==> src/rtl/mdr_mem_unit.sv <==
// mdr_mem_unit: memory-side stage feeding the datapath bus mux.
// Holds MAR and MDR, runs a multi-cycle memory read/write handshake with
// ack wait and timeout, and reports busy/done/err to the control unit.
//
// Ports:
//   clock, clear_n        rising-edge clock, async active-low reset
//   BusMuxOut             datapath bus value (MAR/MDR load source)
//   MARin, MDRin          load MAR / MDR from the bus (IDLE only)
//   Read, Write           start a memory read / write (IDLE only)
//   mem_rdata, mem_ack    memory read data and completion strobe
//   mem_req, mem_we       request (held until ack/timeout), 1=write
//   mem_addr, mem_wdata   address and write data latched at command start
//   BusMuxIn_MDR          MDR contents presented to the bus mux
//   busy, done, err       in-transaction, completion pulse, sticky timeout
module mdr_mem_unit #(
    parameter int unsigned DATA_WIDTH     = 32,
    parameter int unsigned ADDR_WIDTH     = 9,
    parameter int unsigned TIMEOUT_CYCLES = 15
) (
    input  logic                  clock,
    input  logic                  clear_n,
    input  logic [DATA_WIDTH-1:0] BusMuxOut,
    input  logic                  MARin,
    input  logic                  MDRin,
    input  logic                  Read,
    input  logic                  Write,
    input  logic [DATA_WIDTH-1:0] mem_rdata,
    input  logic                  mem_ack,
    output logic                  mem_req,
    output logic                  mem_we,
    output logic [ADDR_WIDTH-1:0] mem_addr,
    output logic [DATA_WIDTH-1:0] mem_wdata,
    output logic [DATA_WIDTH-1:0] BusMuxIn_MDR,
    output logic                  busy,
    output logic                  done,
    output logic                  err
);

    localparam int unsigned CNT_W = 8;
    localparam logic [CNT_W-1:0] CNT_LAST = CNT_W'(TIMEOUT_CYCLES - 1);

    localparam logic [1:0] S_IDLE  = 2'd0;
    localparam logic [1:0] S_READ  = 2'd1;
    localparam logic [1:0] S_WRITE = 2'd2;
    localparam logic [1:0] S_DONE  = 2'd3;

    logic [1:0]            r_state,     w_state;
    logic [ADDR_WIDTH-1:0] r_mar,       w_mar;
    logic [DATA_WIDTH-1:0] r_mdr,       w_mdr;
    logic [CNT_W-1:0]      r_cnt,       w_cnt;
    logic                  r_mem_req,   w_mem_req;
    logic                  r_mem_we,    w_mem_we;
    logic [ADDR_WIDTH-1:0] r_mem_addr,  w_mem_addr;
    logic [DATA_WIDTH-1:0] r_mem_wdata, w_mem_wdata;
    logic                  r_busy,      w_busy;
    logic                  r_done,      w_done;
    logic                  r_err,       w_err;

    // State and all output registers; reset also drops mem_req immediately.
    always_ff @(posedge clock or negedge clear_n) begin
        if (!clear_n) begin
            r_state     <= S_IDLE;
            r_mar       <= '0;
            r_mdr       <= '0;
            r_cnt       <= '0;
            r_mem_req   <= 1'b0;
            r_mem_we    <= 1'b0;
            r_mem_addr  <= '0;
            r_mem_wdata <= '0;
            r_busy      <= 1'b0;
            r_done      <= 1'b0;
            r_err       <= 1'b0;
        end else begin
            r_state     <= w_state;
            r_mar       <= w_mar;
            r_mdr       <= w_mdr;
            r_cnt       <= w_cnt;
            r_mem_req   <= w_mem_req;
            r_mem_we    <= w_mem_we;
            r_mem_addr  <= w_mem_addr;
            r_mem_wdata <= w_mem_wdata;
            r_busy      <= w_busy;
            r_done      <= w_done;
            r_err       <= w_err;
        end
    end

    // Next-state and next-output logic.
    always_comb begin
        w_state     = r_state;
        w_mar       = r_mar;
        w_mdr       = r_mdr;
        w_cnt       = r_cnt;
        w_mem_req   = r_mem_req;
        w_mem_we    = r_mem_we;
        w_mem_addr  = r_mem_addr;
        w_mem_wdata = r_mem_wdata;
        w_busy      = r_busy;
        w_done      = 1'b0;
        w_err       = r_err;

        case (r_state)
            S_IDLE: begin
                // Read > Write > MDRin; the command uses the pre-edge MAR.
                if (Read) begin
                    w_state    = S_READ;
                    w_mem_addr = r_mar;
                    w_mem_we   = 1'b0;
                    w_mem_req  = 1'b1;
                    w_cnt      = '0;
                    w_err      = 1'b0;
                    w_busy     = 1'b1;
                end else if (Write) begin
                    w_state     = S_WRITE;
                    w_mem_addr  = r_mar;
                    w_mem_wdata = r_mdr;
                    w_mem_we    = 1'b1;
                    w_mem_req   = 1'b1;
                    w_cnt       = '0;
                    w_err       = 1'b0;
                    w_busy      = 1'b1;
                end else if (MDRin) begin
                    w_mdr = BusMuxOut;
                end
                if (MARin) begin
                    w_mar = BusMuxOut[ADDR_WIDTH-1:0];
                end
            end

            S_READ, S_WRITE: begin
                // Ack is checked before the timeout so a last-cycle ack succeeds.
                if (mem_ack) begin
                    if (r_state == S_READ) begin
                        w_mdr = mem_rdata;
                    end
                    w_mem_req = 1'b0;
                    w_busy    = 1'b0;
                    w_done    = 1'b1;
                    w_state   = S_DONE;
                end else if (r_cnt == CNT_LAST) begin
                    w_mem_req = 1'b0;
                    w_err     = 1'b1;
                    w_busy    = 1'b0;
                    w_done    = 1'b1;
                    w_state   = S_DONE;
                end else begin
                    w_cnt = r_cnt + CNT_W'(1);
                end
            end

            S_DONE: begin
                w_state = S_IDLE;
            end

            default: begin
                w_state = S_IDLE;
            end
        endcase
    end

    assign mem_req      = r_mem_req;
    assign mem_we       = r_mem_we;
    assign mem_addr     = r_mem_addr;
    assign mem_wdata    = r_mem_wdata;
    assign BusMuxIn_MDR = r_mdr;
    assign busy         = r_busy;
    assign done         = r_done;
    assign err          = r_err;

endmodule

==> config.mk <==
export PLATFORM = asap7
export DESIGN_NAME = mdr_mem_unit
export DESIGN_NICKNAME = d
export VERILOG_FILES = /design/src/rtl/mdr_mem_unit.sv
export SDC_FILE = /design/constraint.sdc
export NUM_CORES = 1
export LEC_CHECK = 0
export BUFFER_PORTS_ARGS = -buffer_cell BUFx4_ASAP7_75t_R
export CAP_MARGIN = 10
export CELL_PAD_IN_SITES_DETAIL_PLACEMENT = 0
export CELL_PAD_IN_SITES_GLOBAL_PLACEMENT = 1
export CORE_ASPECT_RATIO = 1.2
export CORE_UTILIZATION = 30
export CORNER = BC
export CTS_BUF_LIST = BUFx8_ASAP7_75t_R
export CTS_CLUSTER_DIAMETER = 5
export DETAILED_ROUTE_END_ITERATION = 12
export PLACE_DENSITY_LB_ADDON = 0.1
export SKIP_LAST_GASP = 1
export SYNTH_ARGS = -nofsm -noshare
export SYNTH_HDL_FRONTEND = slang
export SYNTH_SLANG_ARGS = --single-unit
export TNS_END_PERCENT = 20
==> constraint.sdc <==
# times in ps, capacitances in fF
create_clock -name clock -period 160 [get_ports clock]
set_input_delay 8 -clock clock [delete_from_list [all_inputs] [get_ports clock]]
set_output_delay 8 -clock clock [all_outputs]
set_load 5 [all_outputs]
# Word level (Yosys, flattened, before mapping)
# Cells that the tools add are included.
[totals]
regBits = 96
input_bits = 71
word_cells = 70
[op_classes]
n_addsub = 1
eq_ne = 14
mux = 32
n_bitwise = 1
n_reduce_logical = 12
[ops]
columns = ["operator", "count"]
rows = [
  ["32-bit two-way mux", 5],
  ["32-bit case mux with 2 select lines", 1],
  ["8-bit two-way mux", 4],
  ["9-bit two-way mux", 2],
  ["2-bit != test, second input constant", 8],
  ["8-bit case mux with 2 select lines", 1],
  ["1-bit two-way mux", 12],
  ["8-bit by 1-bit adder with 8-bit output, second input constant", 1],
  ["8-bit by 4-bit == test with 1-bit output, second input constant", 1],
  ["2-bit two-way mux", 4],
  ["4-bit AND reduction", 2],
  ["3-bit != test, second input constant", 2],
  ["2-bit case mux with 3 select lines", 1],
  ["2-bit AND reduction", 3],
  ["3-bit AND reduction", 2],
  ["6-bit AND reduction", 1],
  ["2-bit == test, second input constant", 2],
  ["1-bit case mux with 2 select lines", 2],
  ["2-bit nonzero test", 2],
  ["2-bit by 1-bit == test with 1-bit output, second input constant", 1],
  ["2-bit zero test", 1],
  ["2-bit OR reduction", 1],
  ["1-bit NOT", 1],
]

# Depth between registers and ports, before layout
# Gate-level depths: netlist of run 1.
[logic_depth]
depth_word = 4
ltp_mapped = 7

# Worst setup path after synthesis of run 1
# No wires, ideal clock.
[synth_path]
path_kind = "reg-to-reg"
startpoint = "register r_cnt[0]"
endpoint = "register r_cnt[7]"
setup_ps = 14.7
arrival_ps = 158.7
required_time_ps = 145.3
setup_slack_ps = -13.4
stages_incl_launch_ff = 5
path_buffers = 0
synth_period_minus_slack_ps = 173.4
cell_sequence = "DFFASRHQNx1 OR5x1 NOR3x1 AND5x1 OR3x1"
[synth_between]
elab_chain_cells = 4
[synth_lines]
columns = ["element", "line_no", "rtl"]
rows = [
  ["start, declared", "50", "logic [CNT_W-1:0] r_cnt, w_cnt;"],
  ["start signal, assigned", "77", "r_cnt <= w_cnt;"],
  ["8-bit by 1-bit adder with 8-bit output", "147", "w_cnt = r_cnt + CNT_W'(1);"],
  ["8-bit two-way mux", "140", "end else if (r_cnt == CNT_LAST) begin"],
  ["8-bit two-way mux", "132", "if (mem_ack) begin"],
  ["8-bit case mux with 2 select lines", "102", "case (r_state)"],
]
# Several ways; a longest one is shown, not always the timed one. The select of a mux whose other input is x is not followed.
# A chain may end at the register's enable or synchronous reset.

# Worst setup path in the final report of run 1
[layout_path]
startpoint = "register r_state[1]"
endpoint = "register r_mem_wdata[31], in the netlist mem_wdata[31]"
[layout_between]
elab_chain_cells = 2
[layout_lines]
columns = ["element", "line_no", "rtl"]
rows = [
  ["start, declared", "47", "logic [1:0] r_state, w_state;"],
  ["start signal, assigned", "74", "r_state <= w_state;"],
  ["2-bit zero test", "102", ""],
  ["3-bit AND reduction (no line)", "n/a", ""],
  ["end signal, assigned", "81", "r_mem_wdata <= w_mem_wdata;"],
  ["end, declared", "54", "logic [DATA_WIDTH-1:0] r_mem_wdata, w_mem_wdata;"],
]
# Every way passes these cells.

==> impl_results.md, run 1 <==
- CP Capture Type: register
- Slew HR: 0.576
- Clock H-tree levels: 3
- LEAKAGE: 56.1 nW
- Number of global-route vias before repair: 5641
- Pwr dens: 61300 nW/um2
- Crit Path Max Fanout: 7
- Crit path max-delay family: flip-flops
- Sw frac: 0.427
- Final worst path period need: 177 ps
- Yosys reg bits: 96
- Min-Delay Startpoint: mem_rdata[3]
- # rows: 63
- Root buffer cell: BUFx8
- Clk buf depth: 2
- DRC marker count from the first detailed-route iteration: 87
- Hpwl dp: 1470 um
- VDD IR max: 0.0164 V
- Area delta synth->final: 42.2%
- Sw power: 2.72 mW
- Startpoint types: register
- Post-synth top area share: 0.497
- Via count: 5850
- Clk Latency, worst-skew pair: 43 ps
- Cells taking the most area after synthesis: DFFASRHQNx1 (50%), NAND2x1 (9.4%), OA21x2 (6.1%)
- Syn Inst Count: 520
- Placed Area: 98.7 um2
- Global route total overflow: 0
- Max Cap Viol: 0
- Max Clock Freq: 5.65 GHz
- Period utilisation layout: 1.11
- Worst path cell trace: BUFx6f > AND3x2 > BUFx6f > BUFx6f > AO21x1 > OA21x2
- First-pass GRT wire length: 2950 um
- Die ar.: 311 um2
- # setup viols final: 86
- Seq pwr share: 0.281
- Routability cong.: 0.539
- Final Hold Vio Count: 0
- Setup Skew: 3.38 ps
- Most frequent cells in the layout: BUFx4 (148), DFFASRHQNx1 (96), TIEHIx1 (96)
- DRC violations left: 0
- P_int: 3.66 mW
- Outcome: complete, but fails checks
- Worst Path Required: 189 ps
- Dpl cells: 905
- Worst path buffer plus inverter count: 3
- Clk sink count: 96
- CP startpoint: r_state[1]
- Inserted Clock Buffers: 9
- Hold WC Path Type: input pin to register
- Most common cell after layout, fill and taps aside: BUFx4
- Share of cells above drive strength 1: 0.387
- Num ports: 149
- Global Route Usage Sum: 0.0754
- Clock-pin slew on the worst setup and hold paths: 18 ps
- Core Area: 242 um2
- Final WL: 1930 um
- Number of distinct library cells after synthesis: 32
- Chip Width: 16.3 um
- Yosys warns: 1
- Largest net degree at the start of global routing: 34
- Detailed-route wire length per cell: 2.02 um
- Worst path arrival time: 206 ps
- Detailed Routing Iterations Pass 1: 3
- Vias per cell: 6.13
- Synthesized area per cell: 0.141 um2
- Slew @ Worst Pin: 136 ps
- Antenna Cells: 0
- Filler cells: 1296
- Failing checks: negative setup slack
- Biggest area consumer among synthesized cells: DFFASRHQNx1
- Slew Viols, Final: 0
- Synthesized area: 73.3 um2
- Total power: 6.38 mW
- Clock tree from TritonCTS: done
- Cell repeated most along the worst path: BUFx6f
- Logic pwr share: 0.620
- Final worst slack: -16.9 ps
- Final net count: 895
- Hold Slack: 3.28 ps
- Antenna viol nets, final: 0
- CP max stage cell: DFFASRHQNx1
- Clock Power Share: 0.099
- Reg-to-reg startpoint: r_state[1]
- Final Cell Area: 104 um2
- Slowest stage delay, CP: 52 ps
- WS Path Type: register to register
- Seq/Total Area, Yosys: 0.497
- I/O Buffers: 148
- Unrepaired setup endpoints after global routing: yes
- Layout Cells excl Fill: 955
- Initial Utilization: 0.303
- Die outline height: 19.1 um
layout make-up:
cell class | instances | area [um2] | area share
Sequential cell | 96 | 36.4 | 0.349
Multi-Input combinational cell | 295 | 30.0 | 0.288
Timing Repair Buffer | 233 | 23.5 | 0.226
Tie cell | 96 | 4.20 | 0.0403
Inverter | 93 | 4.07 | 0.0391
Tap cell | 126 | 3.67 | 0.0353
Clock buffer | 9 | 1.57 | 0.0151
Clock inverter | 7 | 0.773 | 0.00742
routing by layer:
layer	global-route usage	wire length, um	up-vias
M1	-	-	2214
M7	0	0	-
M3	0.158	985	288
M4	0.0207	131	104
M6	0	0	0
M5	0.0283	98	0
M2	0.160	718	3244
synthesized netlist by cell type:
library cell and count:
NAND2x1 79, DFFASRHQNx1 96, AND4x1 34, NOR2x2 1, TIEHIx1 1, AND2x2 5
AOI21x1 33, OR2x2 2, OA21x2 44, AO211x2 1, NOR2x1 13, AND3x1 6
AND5x1 6, AO22x2 1, INVx1 93, AO32x1 2, BUFx6f 6, OR4x1 1
BUFx3 8, AOI22x1 1, OA211x2 6, AO21x1 42, AND5x2 1, OR5x1 2
OR3x1 6, NOR3x1 2, AO221x2 3, BUFx4f 4, BUFx2 18, XNOR2x2 1
OAI22x1 1, XOR2x2 1
worst register-to-register path, stage delays in order (launching register included):
cell and delay, ps:
DFFASRHQNx1 52, BUFx6f 21, AND3x2 26, BUFx6f 17, BUFx6f 16, AO21x1 15
OA21x2 16
repair_timing:
| item | 4_1_cts | 5_1_grt |
|---|---|---|
| setup buffers | 4 | 6 |
| resized for setup | 5 | 2 |
| hold buffers | 22 | 0 |
| gates cloned | 0 | 2 |
| endpoints found under the hold margin | 43 | 0 |
| setup endpoints to repair | 86 | 86 |
| pin swaps | 2 | 5 |
stage by stage:
step                      TNS [ps]  utilization  setup slack [ps]
after floorplan               -324            -             -12.8
after global placement        -820        0.409             -12.8
after detailed placement      -990        0.409             -14.5
after CTS                    -1019        0.427             -17.2
after global routing         -1478        0.431             -21.5
final                        -1093        0.431             -16.9
power groups by stage:
| stage | clock (mW) | sequential (mW) | combinational, mW |
|---|---|---|---|
| floorplan | 0 | 1.80 | 2.73 |
| global placement | 0 | 1.82 | 3.85 |
| detailed placement | 0 | 1.83 | 3.86 |
| CTS | 0.644 | 1.80 | 3.92 |
| global route | 0.666 | 1.82 | 4.14 |
| finish | 0.630 | 1.79 | 3.96 |
flip-flops by register name, indices dropped and copies added, names as in the netlist:
| register | cells |
|---|---|
| BusMuxIn_MDR | 32 |
| mem_wdata | 32 |
| mem_addr | 9 |
| r_mar | 9 |
| r_cnt | 8 |
| r_state | 2 |
| busy | 1 |
| done | 1 |
| err | 1 |
| mem_we | 1 |
path summary, 6_finish.rpt:
check / to / slack (ps) / depth (start not counted)
max: mem_wdata[31] / -17 / 6
min: BusMuxIn_MDR[3] / 3 / 4
max reg2reg: mem_wdata[31] / -17 / 6
min reg2reg: BusMuxIn_MDR[7] / 39 / 1
max in group asynchronous: BusMuxIn_MDR[7] / 97 / 4
min in group asynchronous: r_cnt[1] / 6 / 4
kinds of logic (layout without fill, tap and decap cells):
logic type | Yosys count | count (layout) | share of synthesized area
flip-flops | 96 | 96 | 0.497
AO/OA/AOI/OAI | 134 | 134 | 0.192
other | 1 | 96 | 0.000597
XOR/XNOR | 2 | 2 | 0.00438
AND/OR/NAND/NOR | 158 | 159 | 0.204
buffers and inverters | 129 | 342 | 0.101
Note: power is estimated with default switching activity, not from simulation.
==> inputs of run 2 (changes only) <==
Settings changed: CTS_BUF_LIST BUFx8_ASAP7_75t_R to not set.
==> impl_results.md, run 2 (synthesis results as in run 1) <==
- Max Cap Viol: 0 (unchanged)
- Clock Power Share: 0.087 (was 0.099)
- Startpoint types: register (unchanged)
- DRC violations left: 0 (unchanged)
- Pwr dens: 58200 nW/um2 (was 61300 nW/um2)
- Clock H-tree levels: 3 (unchanged)
- Chip Width: 16.3 um (unchanged)
- Global Route Usage Sum: 0.0769 (was 0.0754)
- Number of global-route vias before repair: 6036 (was 5641)
- Initial Utilization: 0.303 (unchanged)
- Clk sink count: 96 (unchanged)
- Final WL: 1940 um (was 1930 um)
- Sw power: 2.71 mW (was 2.72 mW)
- Num ports: 149 (unchanged)
- Largest net degree at the start of global routing: 34 (unchanged)
- Total power: 6.29 mW (was 6.38 mW)
- Antenna Cells: 0 (unchanged)
- Root buffer cell: BUFx4 (was BUFx8)
- I/O Buffers: 148 (unchanged)
- Final worst slack: -17.7 ps (was -16.9 ps)
- Period utilisation layout: 1.11 (about the same)
- Die outline height: 19.1 um (unchanged)
- Worst path arrival time: 214 ps (was 206 ps)
- Slew HR: 0.579 (was 0.576)
- Worst Path Required: 197 ps (was 189 ps)
- Hpwl dp: 1470 um (unchanged)
- First-pass GRT wire length: 3040 um (was 2950 um)
- Inserted Clock Buffers: 9 (unchanged)
- Via count: 6058 (was 5850)
- Unrepaired setup endpoints after global routing: yes (unchanged)
- Global route total overflow: 0 (unchanged)
- # setup viols final: 86 (unchanged)
- Sw frac: 0.430 (was 0.427)
- Most common cell after layout, fill and taps aside: BUFx4 (unchanged)
- Most frequent cells in the layout: BUFx4 (157), DFFASRHQNx1 (96), TIEHIx1 (96) (was BUFx4 (148), DFFASRHQNx1 (96), TIEHIx1 (96))
- Share of cells above drive strength 1: 0.430 (was 0.387)
- Final Cell Area: 108 um2 (was 104 um2)
- LEAKAGE: 58.2 nW (was 56.1 nW)
- Clk Latency, worst-skew pair: 50 ps (was 43 ps)
- Placed Area: 98.7 um2 (unchanged)
- VDD IR max: 0.0163 V (was 0.0164 V)
- Routability cong.: 0.539 (unchanged)
- Slowest stage delay, CP: 54 ps (was 52 ps)
- Final worst path period need: 178 ps (was 177 ps)
- Max Clock Freq: 5.63 GHz (was 5.65 GHz)
- Core Util, Final: 0.447 (was 0.431)
- Filler cells: 1292 (was 1296)
- Logic pwr share: 0.629 (was 0.620)
- Worst path cell trace: BUFx6f > AND3x2 > BUFx6f > BUFx6f > AO21x1 > OA21x2 (unchanged)
- Cell repeated most along the worst path: BUFx6f (unchanged)
- # rows: 63 (unchanged)
- Core Area: 242 um2 (unchanged)
- Clk buf depth: 2 (unchanged)
- Die ar.: 311 um2 (unchanged)
- Area delta synth->final: 47.5% (was 42.2%)
- Hold Slack: 1.98 ps (was 3.28 ps)
- Antenna viol nets, final: 0 (unchanged)
- CP max stage cell: DFFASRHQNx1 (unchanged)
- Crit Path Max Fanout: 7 (unchanged)
- Dpl cells: 905 (unchanged)
- Reg area: 36.4 um2 (unchanged)
- P_int: 3.58 mW (was 3.66 mW)
- Outcome: complete, but fails checks (unchanged)
- Detailed Routing Iterations Pass 1: 4 (was 3)
- WS Path Type: register to register (unchanged)
- Hold WC Path Type: input pin to register (unchanged)
- Final net count: 958 (was 895)
- Setup Skew: 3.54 ps (was 3.38 ps)
- CP Capture Type: register (unchanged)
- Clock tree from TritonCTS: done (unchanged)
- Final Hold Vio Count: 0 (unchanged)
- Failing checks: negative setup slack (unchanged)
- Clock-pin slew on the worst setup and hold paths: 22 ps (was 18 ps)
- DRC marker count from the first detailed-route iteration: 119 (was 87)
- Vias per cell: 5.95 (was 6.13)
- Detailed-route wire length per cell: 1.90 um (was 2.02 um)
- Slew @ Worst Pin: 135 ps (was 136 ps)
- Slew Viols, Final: 0 (unchanged)
- Area of the multi-input gates: 29.7 um2 (was 30.0 um2)
- Layout Cells excl Fill: 1018 (was 955)
- Seq pwr share: 0.285 (was 0.281)
[run 2: what timing repair did]
item,in CTS,in global routing
pin swaps,3,3
setup endpoints to repair,86,86
endpoints found under the hold margin,76,0
setup buffers,8,0
resized for setup,5,0
hold buffers,89,0
[run 2: cell type report]
| class | count | share of cell area |
|---|---|---|
| sequential | 96 | 0.337 |
| multi-input combinational | 294 | 0.274 |
| timing repair buffer | 297 | 0.261 |
| tie | 96 | 0.0389 |
| inverter | 93 | 0.0377 |
| tap | 126 | 0.0340 |
| clock buffer | 11 | 0.0113 |
| clock inverter | 5 | 0.00621 |
[run 2: power by group through the flow]
stage,combinational [mW],clock [mW],sequential (mW)
floorplan,2.73,0,1.80
global placement,3.85,0,1.82
detailed placement,3.86,0,1.83
CTS,3.99,0.559,1.79
global route,4.13,0.584,1.82
finish,3.95,0.547,1.79
[run 2: path summary, 6_finish.rpt]
check	startpoint	to	slack (ps)	depth (start not counted)
worst max-delay path	r_state[1]	mem_wdata[31]	-18	6
worst min-delay path	Read	mem_wdata[21]	2	4
min in group asynchronous	clear_n	mem_wdata[30]	9	5
max in group asynchronous	clear_n	BusMuxIn_MDR[7]	94	5
worst min register to register	BusMuxIn_MDR[6]	BusMuxIn_MDR[6]	39	1
worst max register to register	r_state[1]	mem_wdata[31]	-18	6
[run 2: metal layers]
metal  vias up  GRT usage  wire length, um
M7           -          0                0
M4          94     0.0205              133
M5           0     0.0246               84
M3         307      0.166             1000
M1        2336          -                -
M6           0          0                0
M2        3321      0.162              719
[run 2: critical path, delay by kind of cell (launching register included)]
kind                   cells  cell delay, ps
AO/OA/AOI/OAI              2              30
buffers and inverters      3              51
flip-flops                 1              54
AND/OR/NAND/NOR            1              25
[run 2: per-stage QoR]
stage	setup TNS, ps	setup WS, ps
floorplan	-324	-12.8
global placement	-820	-12.8
CTS	-1080	-17.5
finish	-1146	-17.7
detailed placement	-990	-14.5
global route	-1564	-22.0
